`src/rtl/axi_store_unit.sv`:
```
// axi_store_unit: single-outstanding AXI4-Lite store unit that formats byte lanes for a 64-bit bus.
// Define STORE_MISALIGN_SPLIT_EN to split stores crossing an 8-byte word into two writes.
module axi_store_unit #(
    parameter int         XLEN     = 64,
    parameter logic [2:0] AXI_PROT = 3'b000
) (
    input  logic            clk,
    input  logic            rst,
    input  logic            req_valid,
    output logic            req_ready,
    input  logic [XLEN-1:0] req_addr,
    input  logic [XLEN-1:0] req_data,
    input  logic [1:0]      req_size,
    output logic            resp_valid,
    output logic            resp_fault,
    output logic            resp_misaligned,
    output logic            awvalid,
    input  logic            awready,
    output logic [XLEN-1:0] awaddr,
    output logic [2:0]      awprot,
    output logic            wvalid,
    input  logic            wready,
    output logic [63:0]     wdata,
    output logic [7:0]      wstrb,
    input  logic            bvalid,
    output logic            bready,
    input  logic [1:0]      bresp
);

    typedef enum logic [2:0] {
        IDLE,
        ADDR_DATA,
        RESP,
`ifdef STORE_MISALIGN_SPLIT_EN
        DONE,
        SECOND
`else
        DONE
`endif
    } state_t;

    state_t      state;
    state_t      next_state;
    logic        accept;
    logic        aw_hs;
    logic        w_hs;
    logic        aw_done;
    logic        w_done;
    logic        fault_q;
    logic        misaligned_q;
    logic        in_addr_phase;
    logic [7:0]  size_mask;
    logic [63:0] data_lo;
    logic [7:0]  strb_lo;
    logic        unused_bresp;

`ifdef STORE_MISALIGN_SPLIT_EN
    logic [63:0] data_q;
    logic [2:0]  off_q;
    logic [7:0]  mask_q;
    logic        second_q;
    logic [63:0] data_hi;
    logic [7:0]  strb_hi;
    logic        crosses;

    // Upper-word beat: the bytes shifted past lane 7 by the low-word formatting.
    assign data_hi = data_q >> (7'd64 - {1'b0, off_q, 3'b000});
    assign strb_hi = mask_q >> (4'd8 - {1'b0, off_q});
    assign crosses = |strb_hi;
`else
    logic        req_misaligned;

    always_comb begin
        case (req_size)
            2'd0:    req_misaligned = 1'b0;
            2'd1:    req_misaligned = req_addr[0];
            2'd2:    req_misaligned = |req_addr[1:0];
            default: req_misaligned = |req_addr[2:0];
        endcase
    end
`endif

    assign awprot       = AXI_PROT;
    assign unused_bresp = bresp[0];
    assign accept       = req_valid && req_ready;
    assign aw_hs        = awvalid && awready;
    assign w_hs         = wvalid && wready;

    always_comb begin
        case (req_size)
            2'd0:    size_mask = 8'h01;
            2'd1:    size_mask = 8'h03;
            2'd2:    size_mask = 8'h0F;
            default: size_mask = 8'hFF;
        endcase
    end

    assign data_lo = 64'(req_data) << {req_addr[2:0], 3'b000};
    assign strb_lo = size_mask << req_addr[2:0];

`ifdef STORE_MISALIGN_SPLIT_EN
    assign in_addr_phase = (state == ADDR_DATA) || (state == SECOND);
`else
    assign in_addr_phase = (state == ADDR_DATA);
`endif

    always_ff @(posedge clk or negedge rst) begin
        if (!rst) begin
            state <= IDLE;
        end else begin
            state <= next_state;
        end
    end

    always_comb begin
        next_state = state;
        case (state)
            IDLE: begin
                if (accept) begin
                    next_state = ADDR_DATA;
`ifndef STORE_MISALIGN_SPLIT_EN
                    if (req_misaligned) next_state = DONE;
`endif
                end
            end
            ADDR_DATA: begin
                if ((aw_done || aw_hs) && (w_done || w_hs)) next_state = RESP;
            end
`ifdef STORE_MISALIGN_SPLIT_EN
            SECOND: begin
                if ((aw_done || aw_hs) && (w_done || w_hs)) next_state = RESP;
            end
`endif
            RESP: begin
                if (bvalid) begin
                    next_state = DONE;
`ifdef STORE_MISALIGN_SPLIT_EN
                    // A failed low beat ends the request without touching the upper word.
                    if (!second_q && crosses && !bresp[1]) next_state = SECOND;
`endif
                end
            end
            DONE:    next_state = IDLE;
            default: next_state = IDLE;
        endcase
    end

    always_comb begin
        req_ready       = (state == IDLE);
        awvalid         = in_addr_phase && !aw_done;
        wvalid          = in_addr_phase && !w_done;
        bready          = (state == RESP);
        resp_valid      = (state == DONE);
        resp_fault      = (state == DONE) && fault_q;
        resp_misaligned = (state == DONE) && misaligned_q;
    end

    // Payload registers hold steady for the whole address phase; handshake flags let AW and W retire independently.
    always_ff @(posedge clk or negedge rst) begin
        if (!rst) begin
            awaddr       <= '0;
            wdata        <= '0;
            wstrb        <= '0;
            aw_done      <= 1'b0;
            w_done       <= 1'b0;
            fault_q      <= 1'b0;
            misaligned_q <= 1'b0;
`ifdef STORE_MISALIGN_SPLIT_EN
            data_q       <= '0;
            off_q        <= '0;
            mask_q       <= '0;
            second_q     <= 1'b0;
`endif
        end else begin
            if (accept) begin
                awaddr  <= {req_addr[XLEN-1:3], 3'b000};
                wdata   <= data_lo;
                wstrb   <= strb_lo;
                aw_done <= 1'b0;
                w_done  <= 1'b0;
                fault_q <= 1'b0;
`ifdef STORE_MISALIGN_SPLIT_EN
                misaligned_q <= 1'b0;
                data_q       <= 64'(req_data);
                off_q        <= req_addr[2:0];
                mask_q       <= size_mask;
                second_q     <= 1'b0;
`else
                misaligned_q <= req_misaligned;
`endif
            end
            if (aw_hs) aw_done <= 1'b1;
            if (w_hs) w_done <= 1'b1;
            if (bvalid && bready) begin
                fault_q <= bresp[1];
                aw_done <= 1'b0;
                w_done  <= 1'b0;
`ifdef STORE_MISALIGN_SPLIT_EN
                if (next_state == SECOND) begin
                    awaddr   <= awaddr + XLEN'(8);
                    wdata    <= data_hi;
                    wstrb    <= strb_hi;
                    second_q <= 1'b1;
                end
`endif
            end
        end
    end

endmodule

```
`config.mk`:
```
export PLATFORM = ihp-sg13g2
export DESIGN_NAME = axi_store_unit
export DESIGN_NICKNAME = d
export VERILOG_FILES = /design/src/rtl/axi_store_unit.sv
export SDC_FILE = /design/constraint.sdc
export NUM_CORES = 1
export LEC_CHECK = 0
export BUFFER_PORTS_ARGS = -buffer_cell sg13g2_buf_2
export CORE_UTILIZATION = 55
export DETAILED_ROUTE_END_ITERATION = 12
export GPL_TIMING_DRIVEN = 0
export PLACE_DENSITY = 0.95
export SLEW_MARGIN = 10
export SYNTH_ARGS = -nofsm -noshare
export SYNTH_HDL_FRONTEND = slang
export SYNTH_SLANG_ARGS = --single-unit
```
`constraint.sdc`:
```
create_clock -name clk -period 2.3 [get_ports clk]
set_input_delay 0.345 -clock clk [delete_from_list [all_inputs] [get_ports clk]]
set_output_delay 0.345 -clock clk [all_outputs]
set_load 0.02 [all_outputs]
```
`ihp-sg13g2_excerpts/config.mk`:
```
# Excerpt of ihp-sg13g2/config.mk
# The design's config.mk overrides what is set with ?=.
export DONT_USE_CELLS += \
sg13g2_lgcp_1 \
sg13g2_sighold \
sg13g2_slgcp_1 \
sg13g2_dfrbp_2
export IO_PLACER_V ?= Metal2
export IO_PLACER_H ?= Metal3
export MIN_ROUTING_LAYER    ?= Metal2
export MAX_ROUTING_LAYER    ?= Metal5
```
`ihp-sg13g2_excerpts/tech.lef`:
```
# Excerpt of ihp-sg13g2/lef/sg13g2_tech.lef
LAYER Metal2
  TYPE ROUTING ;
  DIRECTION VERTICAL ;
  PITCH 0.48 ;
  WIDTH 0.20 ;
END Metal2
LAYER Metal3
  TYPE ROUTING ;
  DIRECTION HORIZONTAL ;
  PITCH 0.42 ;
  WIDTH 0.20 ;
END Metal3
LAYER Metal4
  TYPE ROUTING ;
  DIRECTION VERTICAL ;
  PITCH 0.48 ;
  WIDTH 0.20 ;
END Metal4
LAYER Metal5
  TYPE ROUTING ;
  DIRECTION HORIZONTAL ;
  PITCH 0.42 ;
  WIDTH 0.20 ;
END Metal5
# Excerpt of ihp-sg13g2/lef/sg13g2_stdcell.lef
SITE CoreSite
  CLASS CORE ;
  SIZE 0.48 BY 3.78 ;
END CoreSite
```
`ihp-sg13g2_excerpts/setRC.tcl`:
```
# Excerpt of ihp-sg13g2/setRC.tcl
# Resistance in kohm and capacitance in pF, per um of wire. Final timing uses extracted values instead.
set_layer_rc -layer Metal2 -resistance 2.53519E-03 -capacitance 1.69121E-04
set_layer_rc -layer Metal3 -resistance 1.54329E-03 -capacitance 1.82832E-04
set_layer_rc -layer Metal4 -resistance 6.31424E-04 -capacitance 1.66454E-04
set_layer_rc -layer Metal5 -resistance 6.84051E-04 -capacitance 8.57431E-05
set_wire_rc -signal -resistance 2.07259E-03 -capacitance 1.73072E-04
set_wire_rc -clock -resistance 2.48603E-03 -capacitance 1.44812E-04
```
`ihp-sg13g2_excerpts/cells.lib`:
```
/* An excerpt, not the whole library; the values are those that the flow read. Cells: for some kinds
   of gate, the type with the most total area after synthesis. Some cells of the worst setup path
   after synthesis are included. Some of that path's arcs have their delay table, with only the
   index points near the path's slews and loads. Of an arc's conditions, only those that set its
   delay on the path are kept. Other cells, attributes and tables are omitted. */
/* ihp-sg13g2/lib/sg13g2_stdcell_typ_1p20V_25C.lib */
library (sg13g2_stdcell_typ_1p20V_25C) {
  delay_model : table_lookup;
  capacitive_load_unit (1,pf);
  leakage_power_unit : "1pW";
  time_unit : "1ns";
  voltage_unit : "1V";
  input_threshold_pct_fall : 50;
  input_threshold_pct_rise : 50;
  nom_temperature : 25;
  nom_voltage : 1.2;
  output_threshold_pct_fall : 50;
  output_threshold_pct_rise : 50;
  slew_lower_threshold_pct_fall : 20;
  slew_lower_threshold_pct_rise : 20;
  slew_upper_threshold_pct_fall : 80;
  slew_upper_threshold_pct_rise : 80;
  operating_conditions (sg13g2_stdcell_typ_1p20V_25C) {
    process : 1;
    temperature : 25;
    voltage : 1.2;
  }
  lu_table_template (TIMING_DELAY_7x7ds1) {
    variable_1 : input_net_transition;
    variable_2 : total_output_net_capacitance;
  }
  cell (sg13g2_a21o_1) {
    area : 12.7008;
    cell_leakage_power : 158.296;
    pin (X) {
      direction : "output";
      function : "((A1*A2)+B1)";
      max_capacitance : 0.3;
    }
    pin (A1) {
      direction : "input";
      capacitance : 0.00271758;
    }
    pin (A2) {
      direction : "input";
      capacitance : 0.00280734;
    }
    pin (B1) {
      direction : "input";
      capacitance : 0.00263163;
    }
  }
  cell (sg13g2_a22oi_1) {
    area : 10.8486;
    pin (Y) {
      direction : "output";
      function : "!((A1*A2)+(B1*B2))";
      max_capacitance : 0.3;
      timing () {
        related_pin : "A2";
        timing_sense : negative_unate;
        timing_type : combinational;
        when : "(A1 * B1)";
        cell_fall (TIMING_DELAY_7x7ds1) {
          index_1 ("0.174, 0.3294, 0.6408");
          index_2 ("0.001, 0.0234");
          values ( \
            "0.0991092, 0.213344", \
            "0.128457, 0.267354", \
            "0.169431, 0.35269" \
          );
        }
      }
    }
    pin (A1) {
      direction : "input";
      capacitance : 0.00310361;
    }
    pin (A2) {
      direction : "input";
      capacitance : 0.00309569;
    }
    pin (B1) {
      direction : "input";
      capacitance : 0.00303787;
    }
    pin (B2) {
      direction : "input";
      capacitance : 0.00301539;
    }
  }
  cell (sg13g2_buf_4) {
    area : 14.5152;
    pin (X) {
      direction : "output";
      function : "A";
      max_capacitance : 1.2;
      timing () {
        related_pin : "A";
        timing_sense : positive_unate;
        timing_type : combinational;
        cell_fall (TIMING_DELAY_7x7ds1) {
          index_1 ("0.0186, 0.0966");
          index_2 ("0.001, 0.0936, 0.156");
          values ( \
            "0.0624446, 0.126646, 0.162059", \
            "0.0998451, 0.165055, 0.200625" \
          );
        }
      }
    }
    pin (A) {
      direction : "input";
      capacitance : 0.00370215;
    }
  }
  cell (sg13g2_buf_8) {
    area : 23.5872;
    pin (X) {
      direction : "output";
      function : "A";
      max_capacitance : 2.4;
      timing () {
        related_pin : "A";
        timing_sense : positive_unate;
        timing_type : combinational;
        cell_fall (TIMING_DELAY_7x7ds1) {
          index_1 ("0.0186, 0.0966");
          index_2 ("0.001, 0.1872, 0.312");
          values ( \
            "0.0630408, 0.128584, 0.164302", \
            "0.100198, 0.166951, 0.202729" \
          );
        }
      }
    }
    pin (A) {
      direction : "input";
      capacitance : 0.00856578;
    }
  }
  cell (sg13g2_dfrbpq_1) {
    area : 48.9888;
    cell_leakage_power : 510.516;
    pin (Q) {
      direction : "output";
      function : "IQ";
      max_capacitance : 0.3;
    }
    pin (CLK) {
      direction : "input";
      capacitance : 0.00276968;
    }
    pin (D) {
      direction : "input";
      capacitance : 0.00141962;
    }
    pin (RESET_B) {
      direction : "input";
      capacitance : 0.00508666;
    }
    ff (IQ,IQN) {
      clear : "RESET_B'";
      clocked_on : "CLK";
      next_state : "D";
    }
  }
  cell (sg13g2_mux2_1) {
    area : 18.144;
    cell_leakage_power : 246.339;
    pin (X) {
      direction : "output";
      function : "(!S*A0)+(S*A1)";
      max_capacitance : 0.3;
    }
    pin (A0) {
      direction : "input";
      capacitance : 0.00278055;
    }
    pin (A1) {
      direction : "input";
      capacitance : 0.00288461;
    }
    pin (S) {
      direction : "input";
      capacitance : 0.00505031;
    }
  }
  cell (sg13g2_nand2_1) {
    area : 7.2576;
    pin (Y) {
      direction : "output";
      function : "!(A*B)";
      max_capacitance : 0.3;
      timing () {
        related_pin : "B";
        timing_sense : negative_unate;
        timing_type : combinational;
        cell_rise (TIMING_DELAY_7x7ds1) {
          index_1 ("0.0186, 0.0966");
          index_2 ("0.001, 0.0234");
          values ( \
            "0.0264791, 0.090237", \
            "0.0522366, 0.133473" \
          );
        }
      }
    }
    pin (A) {
      direction : "input";
      capacitance : 0.00288593;
    }
    pin (B) {
      direction : "input";
      capacitance : 0.00297812;
    }
  }
  cell (sg13g2_nor4_2) {
    area : 21.7728;
    pin (Y) {
      direction : "output";
      function : "!(A+B+C+D)";
      max_capacitance : 0.6;
      timing () {
        related_pin : "A";
        timing_sense : negative_unate;
        timing_type : combinational;
        cell_rise (TIMING_DELAY_7x7ds1) {
          index_1 ("0.0186, 0.0966, 0.174");
          index_2 ("0.001, 0.0468");
          values ( \
            "0.111204, 0.386114", \
            "0.13666, 0.41212", \
            "0.153314, 0.431654" \
          );
        }
      }
    }
    pin (A) {
      direction : "input";
      capacitance : 0.00575888;
    }
    pin (B) {
      direction : "input";
      capacitance : 0.00571716;
    }
    pin (C) {
      direction : "input";
      capacitance : 0.00567206;
    }
    pin (D) {
      direction : "input";
      capacitance : 0.00553397;
    }
  }
  cell (sg13g2_o21ai_1) {
    area : 9.072;
    cell_leakage_power : 126.64;
    pin (Y) {
      direction : "output";
      function : "!((A1+A2)*B1)";
      max_capacitance : 0.3;
    }
    pin (A1) {
      direction : "input";
      capacitance : 0.00337155;
    }
    pin (A2) {
      direction : "input";
      capacitance : 0.0033406;
    }
    pin (B1) {
      direction : "input";
      capacitance : 0.00320963;
    }
  }
}
```
; ---- Word-level counts from Yosys, hierarchy flattened
; Cells that the tools add are included.
[totals]
reg_bits = 140
inputBits = 138
output_inout_bits = 146
word_cells = 52
[op_classes]
eq_ne = 8
shift = 2
mux = 13
reduce_logical = 21
[op_table]
columns = op, count
row1 = 64-bit by 6-bit << shifter with 64-bit output, 1
row2 = 8-bit case mux with 3 select lines, 1
row3 = 1-bit logical AND, 9
row4 = 3-bit two-way mux, 3
row5 = 3-bit case mux with 3 select lines, 1
row6 = 8-bit by 3-bit << shifter with 8-bit output, 1
row7 = "3-bit by 2-bit == test with 1-bit output, second input constant", 2
row8 = 1-bit two-way mux, 6
row9 = 3-bit nonzero test, 2
row10 = "2-bit by 1-bit inequality test with 1-bit output, second input constant", 2
row11 = "3-bit by 1-bit == test with 1-bit output, second input constant", 1
row12 = 3-bit logical NOT, 1
row13 = 1-bit case mux with 3 select lines, 1
row14 = 3-bit AND reduction, 1
row15 = 3-bit OR reduction, 1
row16 = "2-bit by 1-bit == test with 1-bit output, second input constant", 1
row17 = "2-bit == test, second input constant", 1
row18 = 1-bit logical NOT, 2
row19 = 2-bit logical NOT, 1
row20 = 1-bit logical OR, 2
row21 = 2-bit two-way mux, 1
row22 = "2-bit inequality test, second input constant", 1
row23 = 2-bit nonzero test, 1
row24 = 2-bit OR reduction, 1

; ---- Depth between registers and ports, before layout
[depth]
ltp_word = 7
ltp_mapped = 10
ltp_nobuf = 5

; ---- Least setup slack after synthesis
; No wires, ideal clock.
[synth_timing]
path_kind = input-to-reg
from = input port req_addr[0]
to = register wdata[32]
setup_ns = 0.119
arrival_ns = 1.052
t_required_ns = 2.181
setup_slack_ns = 1.128
stages = 6
path_buffers = 3
cell_sequence = buf_4 buf_8 buf_4 nor4_2 a22oi_1 nand2_1
[synth_between]
elab_chain_cells = 1
[synth_lines]
columns = item, line_no
row1 = from (decl), 11  ; input logic [XLEN-1:0] req_addr,
row2 = 64-bit by 6-bit << shifter with 64-bit output, 98  ; assign data_lo = 64'(req_data) << {req_addr[2:0], 3'b000};
row3 = to (signal assigned), 177  ; wdata <= data_lo;
row4 = to (decl), 23  ; output logic [63:0] wdata,
; No other way between the ends.
; A chain may end at the register's enable or synchronous reset.

; ---- Final worst setup path
[layout_timing]
from = register state[1]
to = register awaddr[59]
[layout_between]
elab_chain_cells = 2
[layout_lines]
columns = item, line_no
row1 = from (decl), 42  ; state_t state;
row2 = from (signal assigned), 111  ; state <= next_state;
row3 = 3-bit logical NOT, 149  ; req_ready = (state == IDLE);
row4 = 1-bit logical AND, 85  ; assign accept = req_valid && req_ready;
row5 = to (signal assigned), 176  ; awaddr <= {req_addr[XLEN-1:3], 3'b000};
row6 = to (decl), 19  ; output logic [XLEN-1:0] awaddr,
; No other way between the ends.

; ---- Cells and area after synthesis, for the excerpt's cell types
[synth_cells_by_type]
columns = cell_type, count, total_area_um2
row1 = dfrbpq_1, 139, 6809.4
row2 = mux2_1, 130, 2358.7
row3 = a21o_1, 35, 444.5
row4 = o21ai_1, 37, 335.7
row5 = a22oi_1, 27, 292.9
row6 = nand2_1, 36, 261.3
row7 = buf_4, 10, 145.2
row8 = buf_8, 2, 47.2
row9 = nor4_2, 1, 21.8
row10 = other types (18), 203, 2015.8
row11 = all cells, 620, 12732.4

; ---- Worst setup path after synthesis, arc by arc
; No wires, ideal clock.
[synth_path_start]
path_kind = input-to-reg
port_arrival_ns = 0.3450
[synth_arcs]
columns = cell_type, pins, edges, input_transition_ns, load_pF, arc_delay_ns
row1 = buf_4, A->X, fall->fall, 0.0000, 0.0242, 0.0695
row2 = buf_8, A->X, fall->fall, 0.0327, 0.0464, 0.0858
row3 = buf_4, A->X, fall->fall, 0.0332, 0.0318, 0.0909
row4 = nor4_2, A->Y, fall->rise, 0.0392, 0.0281, 0.2808
row5 = a22oi_1, A2->Y, rise->fall, 0.2934, 0.0029, 0.1327
row6 = nand2_1, B->Y, fall->rise, 0.0778, 0.0014, 0.0474
[synth_capture]
arrival_ns = 1.0522
t_required_ns = 2.1805
setup_slack_ns = 1.1284

==> parameters.txt <==
Parameter                              Value

Finish
  Fraction of layout instances using a drive strength above 1 ... 0.351
  Layout overhead on the synthesized area ... 35.8%
  Layout Nets ... ~1.2k
  Antenna fix cells ... 0

Critical path
  Register-to-register path setup slack ... 0.16 ns
  Sort of element at the end of the critical path ... flip-flop
  Crit path launch type ... flip-flop
  Worst reg2reg endpoint ... awaddr[59]
  Setup crit start ... state[1]
  Startpoint of the lowest-slack register-to-register path ... state[1]
  Arrival time reported for the critical path endpoint ... about 2.4 ns
  Critical-path maximum fanout ... 8
  Worst setup path class ... flip-flop to flip-flop
  Worst EP required ... 2.55 ns
  Logic depth of the worst register-to-register path ... 13

Hold path
  End point of the worst hold path ... awaddr[39]
  Worst min-delay path startpoint ... req_addr[39]
  Worst hold path class ... input port to flip-flop
  Hold Path Cell Cnt ... 2

STA
  Setup violations, final ... 0
  Worst Skew ... 0.00606 ns
  Transition time at the pin with the least slew margin ... 0.435 ns
  Unrepaired setup endpoints after global routing ... false
  Worst slack on hold paths ... 0.169 ns
  Max-fanout violation count ... 1
  Worst slew margin relative to its limit ... 0.826
  Post-route minimum period ... 2.14 ns
  Count of final max-slew check failures ... 0
  Highest Clock Rate ... 0.468 GHz
  Final Cycle Share ... 0.928
  Setup TNS after final layout ... 0 ns
  Final hold violation count ... 0

Power
  Power density over the cells ... 658 nW/um^2
  Max VDD drop ... 8.96 mV
  Static leakage power ... roughly 480 nW

Clock network
  Clock tree from TritonCTS ... done
  Later-pin clock latency in the skew report ... 0.37 ns
  Clock transition at the registers of the reported paths ... ~0.03 ns
  Clk buf depth ... 3
  Cts bufs inserted ... 49
  H-tree levels ... 5
  Total clock sinks ... 139
  Clock Tree Root ... sg13g2_buf_8
  Post-CTS setup buffer count ... 0

Routing
  Sum of Metal4 wire segment lengths after detailed routing ... 3050 um
  Drt pass-1 iters ... 5
  Metal2 layer wirelength in the final routing ... 18,100 um
  Detail-routed via count per cell ... 6.55
  Initial detailed-routing violation count ... approximately 610
  Number of remaining DRC errors ... 0
  Via Count ... 6,705
  Wire length per cell ... 36.7 um
  Detail Route Metal3 WL ... 16,300 um
  Count of antenna-violating nets left after detailed routing ... 0
  Total Wirelength ... between 30,000 and 40,000 um

Die
  Die footprint ... 35,000 sq um
  DIE WIDTH ... 187 um
  Overall die height ... 187 um
  Floorplan Core Area ... 22,400 sq um
  Std-Cell Rows ... 39
  Number of placed I/O pins ... 284
  Number of well-tap cells placed ... 0
  Starting Density ... 0.569

Yosys
  Synthesized netlist cell count ... 620
  Share of Yosys cell area claimed by the top area cell type ... 0.535
  Top cells by count, synth ... sg13g2_dfrbpq_1 (139), sg13g2_mux2_1 (130), sg13g2_o21ai_1 (37), sg13g2_nand2_1 (36), sg13g2_a21o_1 (35)
  Library cell with the highest instance count after synthesis ... sg13g2_dfrbpq_1
  Portion of the post-synthesis area used by sequential elements ... 0.535
  XOR/XNOR share of the synthesized area ... 0
  Share of synthesized area spent on multiplexers ... 0.209
  Synthesized-area fraction occupied by ao, oa, aoi and oai cells ... 0.112
  Largest area contributor in the synthesized netlist ... sg13g2_dfrbpq_1
  Simple-gate portion of the synthesized area ... 0.0948
  Post-Synthesis Mean Instance Area ... 20.5 sq um
  Main area contributors after synthesis ... sg13g2_dfrbpq_1 (53%), sg13g2_mux2_1 (19%), sg13g2_a21o_1 (3.5%)
  Largest family of logic cells by synthesized area ... multiplexers
  Synth Register Bits ... 139
  Number of warning messages in the yosys log ... 1
  Ys flop type ... sg13g2_dfrbpq_1
  Post-synthesis cell type count ... 27
  Post-synthesis instance area ... between 10,000 and 15,000 sq um

GRT
  Overall fraction of global-route tracks in use ... 0.139
  Initial antenna violation count ... 0
  Pin count of the biggest net entering global routing ... 17
  Number of global-route vias before repair ... 6,770
  Global-route wire length before repair ... 53,400 um
  Total overflow reported by the global router ... 0

Outcome
  Failing checks ... max-fanout violations
  Run status ... complete, but fails checks

Placed design
  Number of buffer cells added on primary ports ... 272
  Placer's final routability congestion estimate ... 0.575
  Hpwl dp ... 29,800 um

Flow run
  Maximum capacitance violations ... 0
## stage by stage
stage	std cells	util	total power [mW]	cell area (sq um)	setup WS (ns)
CTS	1024	0.773	11.4	17300	0.0521
floorplan	625	-	6.91	12800	1.13
global route	1024	0.773	11.8	17300	0.0451
global placement	897	0.681	8.20	15200	0.0529
finish	1024	0.773	11.4	17300	0.165
detailed placement	964	0.703	8.38	15700	0.0827
## final cells by class
| cell class | instances | area (sq um) |
|---|---|---|
| Sequential cell | 139 | 6810 |
| Buffer | 54 | 533 |
| Tie cell | 6 | 43.5 |
| Multi-Input combinational cell | 411 | 5300 |
| Clock buffer | 49 | 1500 |
| Inverter | 15 | 87.1 |
| Timing Repair Buffer | 339 | 2960 |
| Clock inverter | 11 | 59.9 |
| Fill cell | 839 | 5070 |
## power by group
part / total [mW] / internal, mW / switching [mW]
combinational: 3.24 / 1.48 / 1.76
sequential: 5.17 / 4.79 / 0.384
clock: 2.97 / 2.07 / 0.894
## worst max-delay path, cell delays in order (launching register included)
cell             delay [ns]
sg13g2_dfrbpq_1        0.20
sg13g2_buf_8           0.08
sg13g2_buf_1           0.17
sg13g2_or2_1           0.13
sg13g2_buf_4           0.11
sg13g2_inv_4           0.04
sg13g2_nand2_2         0.04
sg13g2_buf_4           0.10
sg13g2_buf_2           0.16
sg13g2_buf_4           0.15
sg13g2_buf_1           0.23
sg13g2_buf_4           0.18
sg13g2_buf_1           0.22
sg13g2_mux2_1          0.22
## flip-flops by register name, indices dropped and copies added (netlist names)
| signal | cells |
|---|---|
| fault_q | 1 |
| misaligned_q | 1 |
| awaddr | 61 |
| w_done | 1 |
| wdata | 64 |
| wstrb | 8 |
| state | 2 |
| aw_done | 1 |
## cell families (layout without fill, tap and decap cells)
logic type / count (synthesis) / after routing
other: 1 / 6
AO/OA/AOI/OAI: 133 / 133
AND/OR/NAND/NOR: 140 / 140
multiplexers: 138 / 138
flip-flops: 139 / 139
buffers and inverters: 69 / 468
## cells in the final DEF, fill, tap and decap left out, types with 19 or more instances in the layout
| cell type | Yosys | routed |
|---|---|---|
| sg13g2_a22oi_1 | 27 | 27 |
| sg13g2_a21oi_1 | 26 | 26 |
| sg13g2_a21o_1 | 35 | 35 |
| sg13g2_mux2_1 | 130 | 130 |
| sg13g2_buf_1 | 22 | 88 |
| sg13g2_inv_1 | 14 | 25 |
| sg13g2_buf_2 | 20 | 293 |
| sg13g2_and2_1 | 19 | 19 |
| sg13g2_nand2_1 | 36 | 36 |
| sg13g2_dfrbpq_1 | 139 | 139 |
| sg13g2_o21ai_1 | 37 | 37 |
| sg13g2_buf_8 | 2 | 35 |
| sg13g2_nand2b_1 | 23 | 23 |
## worst max path at each step
stage                             to
after floorplan            wdata[32]
after global placement    awaddr[50]
after detailed placement  awaddr[59]
after CTS                 awaddr[59]
after global routing      awaddr[59]
final                     awaddr[59]
## timing repair
action	CTS	global route
hold buffers	0	0
endpoints found under the setup margin	0	20
gates resized for setup	0	1
## per-layer routing
metal / vias up / GRT usage / share of wire
Metal1: 3113 / - / -
Metal2: 3151 / 0.343 / 0.48
Metal3: 429 / 0.214 / 0.43
Metal4: 12 / 0.0131 / 0.081
Metal5: - / 0 / 0.0026
Power figures use the tool's default switching activity.
